### src/rtl/timer_dev_pkg.sv
// Shared encodings for the memory-mapped down-counter: FSM states, register
// offsets and the CTRL register layout.
package timer_dev_pkg;

    typedef enum logic [1:0] {
        TIM_IDLE = 2'd0,
        TIM_LOAD = 2'd1,
        TIM_CNT  = 2'd2,
        TIM_INT  = 2'd3
    } tim_state_e;

    localparam logic [1:0] TIM_CTRL   = 2'd0;
    localparam logic [1:0] TIM_PRESET = 2'd1;
    localparam logic [1:0] TIM_COUNT  = 2'd2;

    localparam int CTRL_EN_BIT   = 0;
    localparam int CTRL_MODE_LSB = 1;
    localparam int CTRL_IM_BIT   = 3;

    localparam logic [1:0] TIM_MODE_RELOAD = 2'd1;

    // Packed so that im lands on bit 3, mode on 2:1 and en on bit 0.
    typedef struct packed {
        logic       im;
        logic [1:0] mode;
        logic       en;
    } tim_ctrl_t;

    function automatic logic [31:0] ctrl_to_word(tim_ctrl_t c);
        return {28'd0, c};
    endfunction

    function automatic tim_ctrl_t ctrl_from_word(logic [31:0] w);
        tim_ctrl_t c;
        c.en   = w[CTRL_EN_BIT];
        c.mode = w[CTRL_MODE_LSB +: 2];
        c.im   = w[CTRL_IM_BIT];
        return c;
    endfunction

endpackage

### src/rtl/timer_dev.sv
// Programmable down-counter peripheral: CTRL/PRESET/COUNT registers on the
// data-memory bus, one-shot or auto-reload operation, maskable interrupt.
module timer_dev
    import timer_dev_pkg::*;
(
    input  logic        clk,
    input  logic        reset,
    input  logic [31:0] addr,
    input  logic        WE,
    input  logic [3:0]  BE,
    input  logic [31:0] WD,
    output logic [31:0] RD,
    output logic        IRQ
);

    tim_state_e  state_q;
    tim_ctrl_t   ctrl_q;
    logic [31:0] preset_q;
    logic [31:0] count_q;
    logic        irq_flag_q;

    logic [1:0]  offset;
    logic        wr_accept;
    logic        wr_ctrl;
    logic        wr_preset;
    logic        unused_addr;

    assign offset      = addr[3:2];
    assign unused_addr = ^{addr[31:4], addr[1:0]};
    assign wr_accept   = WE && (BE == 4'b1111);
    assign wr_ctrl     = wr_accept && (offset == TIM_CTRL);
    assign wr_preset   = wr_accept && (offset == TIM_PRESET);

    // A CPU write to CTRL or PRESET takes priority over the FSM for the whole
    // cycle, so a write landing in INT leaves EN and the flag as written/cleared.
    always_ff @(posedge clk or negedge reset) begin
        if (!reset) begin
            state_q    <= TIM_IDLE;
            ctrl_q     <= '0;
            preset_q   <= '0;
            count_q    <= '0;
            irq_flag_q <= 1'b0;
        end else if (wr_ctrl || wr_preset) begin
            state_q    <= TIM_IDLE;
            irq_flag_q <= 1'b0;
            if (wr_ctrl) begin
                ctrl_q <= ctrl_from_word(WD);
            end
            if (wr_preset) begin
                preset_q <= WD;
            end
        end else begin
            case (state_q)
                TIM_IDLE: begin
                    if (ctrl_q.en) begin
                        state_q <= TIM_LOAD;
                    end
                end
                TIM_LOAD: begin
                    count_q <= preset_q;
                    state_q <= TIM_CNT;
                end
                TIM_CNT: begin
                    if (count_q > 32'd1) begin
                        count_q <= count_q - 32'd1;
                    end else begin
                        count_q    <= '0;
                        irq_flag_q <= 1'b1;
                        state_q    <= TIM_INT;
                    end
                end
                TIM_INT: begin
                    if (ctrl_q.mode == TIM_MODE_RELOAD) begin
                        irq_flag_q <= 1'b0;
                    end else begin
                        ctrl_q.en <= 1'b0;
                    end
                    state_q <= TIM_IDLE;
                end
                default: state_q <= TIM_IDLE;
            endcase
        end
    end

    always_comb begin
        RD = '0;
        case (offset)
            TIM_CTRL:   RD = ctrl_to_word(ctrl_q);
            TIM_PRESET: RD = preset_q;
            TIM_COUNT:  RD = count_q;
            default:    RD = '0;
        endcase
    end

    assign IRQ = irq_flag_q & ctrl_q.im;

endmodule

### config.mk
export PLATFORM = asap7
export DESIGN_NAME = timer_dev
export DESIGN_NICKNAME = d
export VERILOG_FILES = /design/src/rtl/timer_dev_pkg.sv /design/src/rtl/timer_dev.sv
export SDC_FILE = /design/constraint.sdc
export NUM_CORES = 1
export LEC_CHECK = 0
export BUFFER_PORTS_ARGS = -buffer_cell BUFx2_ASAP7_75t_R
export CORE_ASPECT_RATIO = 1.1
export CORE_MARGIN = 0.75
export CORE_UTILIZATION = 57
export CORNER = TC
export CTS_CLUSTER_SIZE = 30
export DETAILED_ROUTE_END_ITERATION = 8
export GPL_TIMING_DRIVEN = 1
export PLACE_DENSITY = 0.92
export SLEW_MARGIN = 20
export SYNTH_ARGS = -nofsm -noshare
export SYNTH_HDL_FRONTEND = slang
export SYNTH_SLANG_ARGS = --single-unit
### constraint.sdc
# times in ps, capacitances in fF
create_clock -name clk -period 350 [get_ports clk]
set_clock_uncertainty 5 [all_clocks]
set_input_delay 70 -clock clk [delete_from_list [all_inputs] [get_ports clk]]
set_output_delay 70 -clock clk [all_outputs]
set_load 0.5 [all_outputs]
==> results by stage, run 1 <==
Power:
- The share of total power dissipated in the clock network is 0.117.
- Of the total power, the share spent switching nets is 0.422.
- In this run the power spent charging and discharging nets is about 610 uW.
- The internal power of the cells totals around 840 uW.
- The power density relative to cell area is about 18000 nW/um^2.
- Across the VDD grid, the largest voltage drop is 8630 uV.
- The share of total power dissipated in sequential elements is 0.315.
- Summed over all cells, the static leakage comes to between 0.05 and 0.06 uW.
- The share of total power dissipated in combinational logic is 0.569.

Drt:
- In the detailed route, the total length drawn on M4 is about 170 um.
- The M2 layer wirelength in the final routing is just under 500 um.
- The via count normalized by instance count is approximately 7.5.
- Summed over all nets, wire length on M3 after detailed routing comes to 792 um.
- Wires add up to approximately 1.5 mm.
- The detail-routed net length per standard cell is about 2.1 um.
- The count of nets left with antenna violations once routing finished came out at 0.
- The iteration-0 DRC count of the detailed router is between 100 and 150.
- For this run, design rule violations remaining after detail routing come to 0.
- The pre-antenna-repair detailed-routing pass consisted of 4 iterations.
- Summing over every cut layer, the via total after detailed routing is around 5500.

Synthesis:
- DFFASRHQNx1_ASAP7_75t_R takes more of the synthesized area than any other cell.
- The area of the mapped netlist is between 70 and 80 sq um.
- The synthesized design contains 71 register bits.
- The fraction of post-synthesis cell area in the top cell type by area is 0.378.
- The cell count after synthesis came out at roughly 500.
- The total number of yosys warnings is 1.
- Counting distinct cell types in the post-synthesis netlist gives 42.
- The sequential fraction of the synthesis area is 0.378.
- After synthesis, the mean cell area works out to 0.142 sq um.
- By area the synthesized netlist is led by DFFASRHQNx1_ASAP7_75t_R, OAI22x1_ASAP7_75t_R, AO21x1_ASAP7_75t_R.

Worst setup path:
- The critical path's most frequent cell is BUFx2_ASAP7_75t_R.
- The slowest stage of the critical path belongs to the cell BUFx3_ASAP7_75t_R.
- The kind of start point of the critical path is a primary input.
- The maximum fanout along the worst path is 13.
- The kind of end point of the critical path is an output port.
- Data on the critical path arrives at its endpoint at roughly 250 ps.
- The endpoint required time on the critical path is about 280 ps.
- The category of the most critical setup path is primary input to output port.
- The worst stage delay on the critical path is ~46 ps.
- Walking the worst path, the cells encountered are BUFx2, INVx1, NAND2x1, BUFx3, OAI22x1, BUFx2.
- The slack of the worst reg-to-reg path is between 20 and 25 ps.

Final layout:
- The number of inserted diodes is 0.
- The finished layout holds roughly 730 standard cells, fillers aside.
- The layout overhead on the synthesized area is 15.6%.
- The most frequent standard cell in the layout excluding fill and tap cells is BUFx2_ASAP7_75t_R.
- In the final layout, the share of cells above drive strength 1 is 0.306.
- The number of nets in the finished design is 713.
- Leaving out fill and tap cells, the most frequent cells in the layout are BUFx2_ASAP7_75t_R, DFFASRHQNx1_ASAP7_75t_R, TIEHIx1_ASAP7_75t_R, AO21x1_ASAP7_75t_R, NOR2x1_ASAP7_75t_R.

Floorplan:
- The starting utilization of the core area is 0.576.
- In this run the standard cell core region covers ~120 sq um.
- The number of primary I/O pins is approximately 100.
- The floorplan has 43 rows.
- The die span in y is between 10 and 15 um.
- The floorplan die area is about 160 sq um.
- The horizontal die dimension is approximately 12 um.

Place:
- The post-placement cell count is approximately 700.
- The estimated wirelength of the detail-placed design is approximately 1.1 mm.
- In this run the tool buffered the top-level ports with between 70 and 80 buffer cells.
- At the end of routability-driven placement, the weighted congestion stood at 0.617.

Global routing:
- For this run the aggregate overflow at the end of global routing stands at 0.
- The via count of the first global-routing pass came to 5235.
- Across every metal layer, demand over resource in global routing totals 0.116.
- The pin count of the biggest net entering global routing is just over 70.
- The first global-routing pass estimated between 2 and 2.5 mm of wire.

Clock tree:
- The tree built by TritonCTS fans out to between 70 and 80 sinks.
- The number of post-CTS setup repair buffers is 0.
- The tree is rooted in a BUFx4_ASAP7_75t_R.
- After clock tree synthesis, the repair step resized 0 gates.
- In this run the deepest clock path goes through 2 buffers.
- The number of H-tree levels is 3.
- The clock tree from TritonCTS is done.
- At the later pin of the worst-skew pair, clock insertion delay measures roughly 64 ps.
- The clock input transition at the sequential cells of the worst setup and hold paths is approximately 23 ps.
- The hold-fix buffer count after cts is 0.
- The number of buffers created by CTS is 9.

STA:
- Setup repair after global routing left no endpoint under its margin.
- The number of slew-limit violations in the final report is 0.
- The total count of hold-check failures in the final report is 0.
- The number of setup violations in the final report is 0.
- The maximum operating frequency is 3.06 GHz.
- For the pin with the worst max-slew slack, the measured transition is ~140 ps.
- In the final timing run, aggregate negative setup slack is 0 ps.
- The tightest hold path in the finished design has a slack of around 18 ps.
- The worst relative slew slack is 0.570.
- Counting I/O delays and the setup requirement, the final critical path takes roughly 330 ps.
- The final worst-path cycle share is 0.932.

Worst hold path:
- The min-delay analysis places its worst path in the category primary input to register.

Job:
- Max-cap violations in this run came to 0.

Status:
- The flow ran to the end, and the final reports show no timing, DRC or antenna violations.
## worst paths after layout
kind / to / cells after the start / from
worst max-delay path: RD[6] / 6 / addr[3]
worst min-delay path: preset_q[10]$_DFFE_PN0P_ / 2 / WD[10]
worst max register to register: count_q[28]$_DFFE_PN0P_ / 6 / count_q[6]$_DFFE_PN0P_
worst min register to register: count_q[30]$_DFFE_PN0P_ / 1 / count_q[30]$_DFFE_PN0P_
max in group asynchronous: count_q[12]$_DFFE_PN0P_ / 2 / reset
min in group asynchronous: preset_q[31]$_DFFE_PN0P_ / 2 / reset
## registers in the layout, indices dropped and copies added (netlist names)
register / flops
count_q: 32
ctrl_q: 4
irq_flag_q: 1
preset_q: 32
state_q: 2
## Yosys cell counts (all sizes together)
cell type	instances
AND2	20
AND3	20
AND4	26
AND5	11
AO21	51
AO211	1
AO221	12
AO31	1
AO32	1
AOI21	2
AOI211	1
AOI22	2
BUF	50
DFFASRHQN	71
INV	32
NAND2	15
NAND3	15
NOR2	46
NOR3	2
OA21	17
OA211	4
OA222	1
OAI21	18
OAI22	35
OR2	1
OR3	31
OR4	9
OR5	2
TIEHI	1
XNOR2	4
## critical path, delay by kind of cell
kind / cells / cell delay [ps]
buffers and inverters: 4 / 124
AND/OR/NAND/NOR: 1 / 30
AO/OA/AOI/OAI: 1 / 21
## cell type report
class                   instances  area [sq um]
tie cells                      71          3.11
fillers                       583          41.3
inverters                      32          1.40
flip-flops and latches         71          26.9
multi-input cells             348          37.8
repair buffers                109          8.76
clock buffers                  14          1.62
clock inverters                 2         0.146
well taps                      86          2.51
## cells by family after synthesis
| group | count (synthesis) | synth area share |
|---|---|---|
| other cells | 1 | 0.000615 |
| buf+inv | 82 | 0.0902 |
| simple gates | 198 | 0.282 |
| compound gates | 146 | 0.240 |
| xor+xnor | 4 | 0.00902 |
| flops | 71 | 0.378 |
## metrics by stage
step           area [sq um]   util  power, uW  setup WS (ps)
4_1_cts                82.2  0.666       1450           24.9
3_5_place_dp           80.5  0.651       1280           24.7
3_3_place_gp           80.5  0.651       1260           28.4
5_1_grt                82.2  0.666       1500           15.4
2_1_floorplan          74.2      -       1200           24.3
6_report               82.2  0.666       1450           23.7
## power groups by stage
stage / registers (uW) / clock network (uW) / logic (uW)
final: 457 / 169 / 826
after global routing: 463 / 178 / 860
after CTS: 455 / 170 / 820
after detailed placement: 463 / 0 / 818
after global placement: 459 / 0 / 802
after floorplan: 442 / 0 / 761
## per-layer routing
metal / vias up / global-route usage / part of all wire
M1: 2031 / - / -
M2: 3031 / 0.254 / 0.33
M3: 406 / 0.244 / 0.53
M4: 59 / 0.0364 / 0.12
M5: 0 / 0.0322 / 0.028
M6: 0 / 0 / 0
M7: - / 0 / 0
No activity file was read; power rests on OpenSTA's default activity.
==> inputs of run 2 (changes only) <==
--- a/config.mk
+++ b/config.mk
@@ -10,10 +10,12 @@
 export CORE_MARGIN = 0.75
 export CORE_UTILIZATION = 57
 export CORNER = TC
+export CTS_CLUSTER_DIAMETER = 40
 export CTS_CLUSTER_SIZE = 30
 export DETAILED_ROUTE_END_ITERATION = 8
 export GPL_TIMING_DRIVEN = 1
-export PLACE_DENSITY = 0.92
+export MAX_ROUTING_LAYER = M5
+export PLACE_DENSITY = 0.93
 export SLEW_MARGIN = 20
 export SYNTH_ARGS = -nofsm -noshare
 export SYNTH_HDL_FRONTEND = slang
==> results by stage, run 2 (synthesis results as in run 1) <==
Status:
- The flow ran to the end, and the final reports show no timing, DRC or antenna violations.

STA:
- The number of slew-limit violations in the final report is 0.
- The tightest hold path in the finished design has a slack of 19.1 ps.
- The total count of hold-check failures in the final report is 0.
- Setup violations remaining at the end of the flow were counted as 0.
- The worst relative slew slack is 0.561.
- For this run, the top clock speed supported by timing is roughly 3 GHz.
- The final worst-path cycle share is 0.953.
- The setup TNS is 0 ps.
- The clock period minus worst slack is 333 ps.
- For the pin with the worst max-slew slack, the measured transition is 141 ps.
- Setup repair after global routing left no endpoint under its margin.

Worst setup path:
- The master of the slowest instance on the critical path is BUFx3_ASAP7_75t_R.
- Along the worst path, the maximum fanout reaches 16.
- The kind of start point of the critical path is a primary input.
- The cell family contributing the most delay on the critical path is buffers and inverters.
- Traced cell by cell, the critical path runs through BUFx2, INVx1, NAND2x1, BUFx3, OAI22x1, BUFx2.
- The launching element of the worst setup path is addr[3].
- The data arrival time of the worst path is about 260 ps.
- The category of the most critical setup path is primary input to output port.
- In this design, the critical path's most frequently occurring cell is BUFx2_ASAP7_75t_R.
- The startpoint identified for the worst register-to-register timing path is count_q[6]$_DFFE_PN0P_.
- Data on the critical path is required at its endpoint by approximately 280 ps.
- On the worst path, the slowest cell contributes a delay of 46 ps.
- The critical path contains buffers and inverters numbering 4 combined.
- The kind of end point of the critical path is an output port.

Final layout:
- After filler insertion, the fill cell instance count of the layout stands at between 500 and 600.
- In the final layout, the share of cells above drive strength 1 is 0.305.
- The number of antenna diodes in the final layout is 0.
- Measured on the finished design, the core utilization comes to 0.666.
- The library cell used most frequently in the layout, excluding fill and tap cells, is BUFx2_ASAP7_75t_R.
- In the layout the commonest cells are BUFx2_ASAP7_75t_R, DFFASRHQNx1_ASAP7_75t_R, TIEHIx1_ASAP7_75t_R, AO21x1_ASAP7_75t_R, NOR2x1_ASAP7_75t_R.
- At the end of the flow, the number of nets in the layout was 714.
- The area of all placed cells without fillers is about 82 sq um.
- Compared with the post-synthesis result, the final layout area differs by 15.6%.
- The largest registers in the layout are count_q: 32 flops, preset_q: 32 flops, ctrl_q: 4 flops.

Floorplan:
- The initial utilization of the core area, before any placement, comes to 0.576.
- The floorplan row count is 43.
- The floorplan die area is about 160 sq um.
- For this design the top-level I/O count stands at about 100.
- The die is between 10 and 15 um wide.
- The die span in y is approximately 13 um.
- The core region is 124 sq um.

Clock tree:
- The tree is rooted in a BUFx4_ASAP7_75t_R.
- Counting every sink on the clock net gives between 70 and 80.
- The insertion delay of the later-clocked pin in the worst-skew pair is about 64 ps.
- For this design, the CTS-stage hold fixing added 0 buffers.
- The number of post-CTS setup repair buffers is 0.
- The number of resized instances in the post-cts repair step is 0.
- The clock tree from TritonCTS is done.
- The clock input transition at the sequential cells of the worst setup and hold paths is about 22 ps.
- The worst-case clock buffer depth is 2.
- In this run, CTS created clock tree buffers numbering 9.
- The H-tree generated during clock tree synthesis spans 3 levels.

Power:
- The cell internal power dissipation is roughly 840 uW.
- In this run the power density over the cells is about 18000 nW/um^2.
- Of the total power, the share spent switching nets is 0.418.
- Summing internal, switching and leakage power gives 1450 uW.
- The leakage component of the power is about 0.055 uW.
- Across the VDD grid, the largest voltage drop is around 9100 uV.
- The part of the total power dissipated in sequential elements is 0.314.
- The fraction of power consumed by combinational cells is 0.572.
- The fraction of power consumed by the clock network is 0.114.
- For this design the total switching power over the nets is between 600 and 700 uW.

Drt:
- The final layout contains routed wiring with a total length of roughly 1.5 mm.
- The routed layout has approximately 5500 vias.
- The number of remaining DRC errors is 0.
- The count of antenna-violating nets left after detailed routing is 0.
- The iteration-0 DRC count of the detailed router is about 170.
- After detailed routing, the number of vias per cell comes to 7.55.
- Dividing the detail-routed wire length by the instance count gives a little over 2 um.
- The first TritonRoute pass finished after 4 iterations.

Global routing:
- The total routing resource utilization after global routing is 0.152.
- The via count of the first global-routing pass is between 5000 and 6000.
- Global routing finished with a remaining overflow of 0.
- Entering global routing, the biggest net connects 41 pins.
- The first global-routing pass estimated ~2.5 mm of wire.

Place:
- After detailed placement, the total cell area comes to 80.5 sq um.
- The count of input and output buffers is 73.
- The wire-length estimate of the detail-placed layout is between 1 and 1.5 mm.
- The congestion estimate from routability-driven global placement came to 0.710.

Worst hold path:
- The min-delay analysis places its worst path in the category primary input to register.
- The worst hold path begins at WD[5].

Job:
- The max-capacitance violation count is 0.
[run 2: path summary, 6_finish.rpt]
check / end / slack, ps / cells past startpoint
worst max-delay path: RD[16] / 17 / 6
worst min-delay path: preset_q[5]$_DFFE_PN0P_ / 19 / 2
worst max register to register: count_q[28]$_DFFE_PN0P_ / 26 / 6
worst min register to register: count_q[30]$_DFFE_PN0P_ / 66 / 1
max in group asynchronous: count_q[7]$_DFFE_PN0P_ / 226 / 2
min in group asynchronous: preset_q[27]$_DFFE_PN0P_ / 24 / 1
[run 2: power groups by stage]
| stage | Clock [uW] | Sequential, uW | Combinational (uW) |
|---|---|---|---|
| 5_1_grt | 175 | 461 | 863 |
| 3_5_place_dp | 0 | 461 | 821 |
| 6_report | 165 | 456 | 830 |
| 3_3_place_gp | 0 | 458 | 805 |
| 4_1_cts | 167 | 455 | 823 |
| 2_1_floorplan | 0 | 442 | 761 |
[run 2: layer usage]
metal	wire (um)	GRT usage
M7	0	-
M6	0	-
M5	41	0.0390
M4	171	0.0253
M3	777	0.240
M2	510	0.268
[run 2: worst reg2reg max path, stage delays in order (launching register included)]
cell	delay (ps)
DFFASRHQNx1_ASAP7_75t_R	82
AND4x2_ASAP7_75t_R	52
AND5x2_ASAP7_75t_R	47
AND4x1_ASAP7_75t_R	37
BUFx3_ASAP7_75t_R	32
NOR2x2_ASAP7_75t_R	27
OA211x2_ASAP7_75t_R	37
[run 2: area by class of cell]
class | count | area [sq um] | share of cell area
multi-input cells | 348 | 37.8 | 0.459
flip-flops and latches | 71 | 26.9 | 0.327
repair buffers | 110 | 8.85 | 0.108
tie cells | 71 | 3.11 | 0.0378
well taps | 86 | 2.51 | 0.0305
clock buffers | 14 | 1.69 | 0.0206
inverters | 32 | 1.40 | 0.0170
[run 2: metrics by stage]
stage	std cells	setup slack, ps
2_1_floorplan	572	24.3
5_1_grt	732	10.9
3_5_place_dp	718	22.9
4_1_cts	732	22.8
3_3_place_gp	718	29.2
6_report	732	16.5
==> inputs of run 3 (changes only) <==
==> constraint.sdc (replaced) <==
# times in ps, capacitances in fF
create_clock -name clk -period 350 [get_ports clk]
set_clock_uncertainty 5 [all_clocks]
set_input_delay 35 -clock clk [delete_from_list [all_inputs] [get_ports clk]]
set_output_delay 35 -clock clk [all_outputs]
set_load 0.5 [all_outputs]
==> results by stage, run 3 (synthesis results as in run 1) <==
Status:
- The flow ran to the end, but the final reports show violations.
- The checks that failed: hold timing.

Place:
- The congestion estimate from routability-driven global placement came to 0.703.
- Once detailed placement completed, the half-perimeter wirelength came to between 1 and 1.5 mm.
- After detailed placement, the total cell area comes to between 80 and 90 sq um.
- The minimum setup slack after placement is 31.4 ps.
- The count of input and output buffers is 73.

STA:
- After routing, the total negative slack on setup checks comes to 0 ps.
- The worst hold slack across all endpoints is -2.61 ps.
- Setup repair after global routing left no endpoint under its margin.
- The setup slack after layout is between 20 and 25 ps.
- The number of setup violations in the final report is 0.
- The transition time at the pin with the least slew margin is between 150 and 200 ps.
- For the finished layout, the period the worst path requires is about 330 ps.
- Static timing analysis puts the maximum clock frequency at around 3.0 GHz.
- The total count of hold-check failures in the final report is 1.
- The final worst-path cycle share is 0.940.
- Headroom to the max-slew limit came out at 0.471.
- The number of slew-limit violations in the final report came to 0.

Final layout:
- The most frequent standard cell in the layout excluding fill and tap cells is BUFx2_ASAP7_75t_R.
- The fraction of layout cells with a size suffix above 1 is 0.345.
- Leaving out fill and tap cells, the most frequent cells in the layout are BUFx2_ASAP7_75t_R, DFFASRHQNx1_ASAP7_75t_R, TIEHIx1_ASAP7_75t_R, AO21x1_ASAP7_75t_R, NOR2x1_ASAP7_75t_R.
- At the end of the flow, the number of nets in the layout was between 700 and 800.
- The largest registers in the layout are count_q: 32 flops, preset_q: 32 flops, ctrl_q: 4 flops.
- The number of inserted diodes is 0.
- From synthesis to final layout, the design area changed by 19.5%.
- Once layout is done, the placed cells without fillers occupy 85.0 sq um.

Clock tree:
- The clock root buffer is BUFx4_ASAP7_75t_R.
- The worst-case clock buffer depth is 2.
- CTS built an H-tree with a depth of 3.
- The tree built by TritonCTS fans out to 71 sinks.
- Clock-pin slew was measured on the worst setup and hold paths at around 22 ps.
- Clock tree synthesis inserted a total of 9 buffers.
- The insertion delay of the later-clocked pin in the worst-skew pair is roughly 63 ps.
- After clock tree synthesis, the setup repair step added 0 buffers.
- The number of gates resized after CTS was 0.
- The clock tree from TritonCTS is done.
- Buffers inserted to repair hold after CTS numbered 33.

Power:
- For this design the ratio of total power to cell area is roughly 17000 nW/um^2.
- IR analysis of the VDD net gives a maximum drop of a little under 10000 uV.
- For this design the static power due to leakage is 0.0571 uW.

Drt:
- The detailed router put a total of between 500 and 600 um of wire on M2.
- The total wire length is 1.57 mm.
- The highest layer touched by signal routing is M5.
- In the routed design, unresolved DRC markers number 0.
- The detailed-routing iteration count for the pre-antenna-repair pass is 4.
- The count of antenna-violating nets left after detailed routing is 0.
- In the detailed route, the total length drawn on M4 is 169 um.
- The via count normalized by instance count is between 7 and 8.
- The iteration-0 DRC count of the detailed router is roughly 190.
- The detail-routed net length per standard cell is ~2.0 um.
- The via count of the routed design is 5688.
- The total length of routed M3 wires is 848 um.

Floorplan:
- The floorplan step set the die height to 13.2 um.
- For this configuration, the core starts out at a cell density of 0.576.
- In this run the standard cell core region covers 124 sq um.
- The die is about 12 um wide.
- Pin placement for this block handled roughly 100 I/O pins.
- The die covers 161 sq um.
- After floorplanning, the core was divided into 43 placement rows.

Global routing:
- The remaining global-route overflow is 0.
- The via count of the first global-routing pass is 5483.
- In the global route stage, overall resource usage came out at 0.157.
- The global-route wire length before repair is 2.57 mm.
- The pin count of the biggest net entering global routing is between 70 and 80.

Worst setup path:
- The worst setup path is captured at a register.
- Data on the critical path is required at its endpoint by about 400 ps.
- The worst register-to-register path has a depth of 6.
- At the worst endpoint, the arrival time is 380 ps.
- STA classifies the critical path startpoint as a register.
- Of all nets on the critical path, the largest fanout is 9.
- The category of the most critical setup path is register to register.

Worst hold path:
- The type of the worst min-delay path is primary input to async pin.

Job:
- The max-capacitance violation count is 0.
## run 3: report_power, final
group          internal (uW)  switching [uW]
Clock                   78.7            79.7
Sequential               361            97.0
Combinational            404             438
## run 3: critical path, stage by stage (launching register included)
cell	delay, ps
DFFASRHQNx1_ASAP7_75t_R	84
AND4x2_ASAP7_75t_R	55
AND5x2_ASAP7_75t_R	46
AND4x1_ASAP7_75t_R	37
BUFx3_ASAP7_75t_R	32
NOR2x2_ASAP7_75t_R	25
AO221x1_ASAP7_75t_R	36
## run 3: routing by layer
| metal | vias up | GRT usage |
|---|---|---|
| M1 | 2110 | - |
| M2 | 3083 | 0.265 |
| M3 | 446 | 0.265 |
| M4 | 49 | 0.0260 |
| M5 | 0 | 0.0279 |
| M6 | 0 | - |
| M7 | - | - |
## run 3: stage by stage
stage	instances	utilization	total power (uW)	hold WS (ps)
final	772	0.688	1460	-2.61
after global placement	715	0.650	1270	54.5
after global routing	772	0.688	1510	0.0430
after CTS	763	0.683	1450	1.45
after detailed placement	715	0.650	1290	54.8
after floorplan	572	-	1200	8.84
## run 3: path summary, 6_finish.rpt
kind | start | to | slack (ps)
setup / recovery | count_q[4]$_DFFE_PN0P_ | count_q[2]$_DFFE_PN0P_ | 21
hold / removal | reset | preset_q[29]$_DFFE_PN0P_ | -3
setup reg to reg | count_q[4]$_DFFE_PN0P_ | count_q[2]$_DFFE_PN0P_ | 21
hold reg to reg | count_q[30]$_DFFE_PN0P_ | count_q[30]$_DFFE_PN0P_ | 63
max in group asynchronous | reset | preset_q[13]$_DFFE_PN0P_ | 286
min in group clk | WD[11] | preset_q[11]$_DFFE_PN0P_ | 3
## run 3: final cells by class
class,instances,area [sq um]
clock buffer,15,1.59
fill,569,38.5
inverter,32,1.40
multi-input combinational,348,37.8
sequential,71,26.9
tap,86,2.51
tie,71,3.11
timing repair buffer,149,11.7
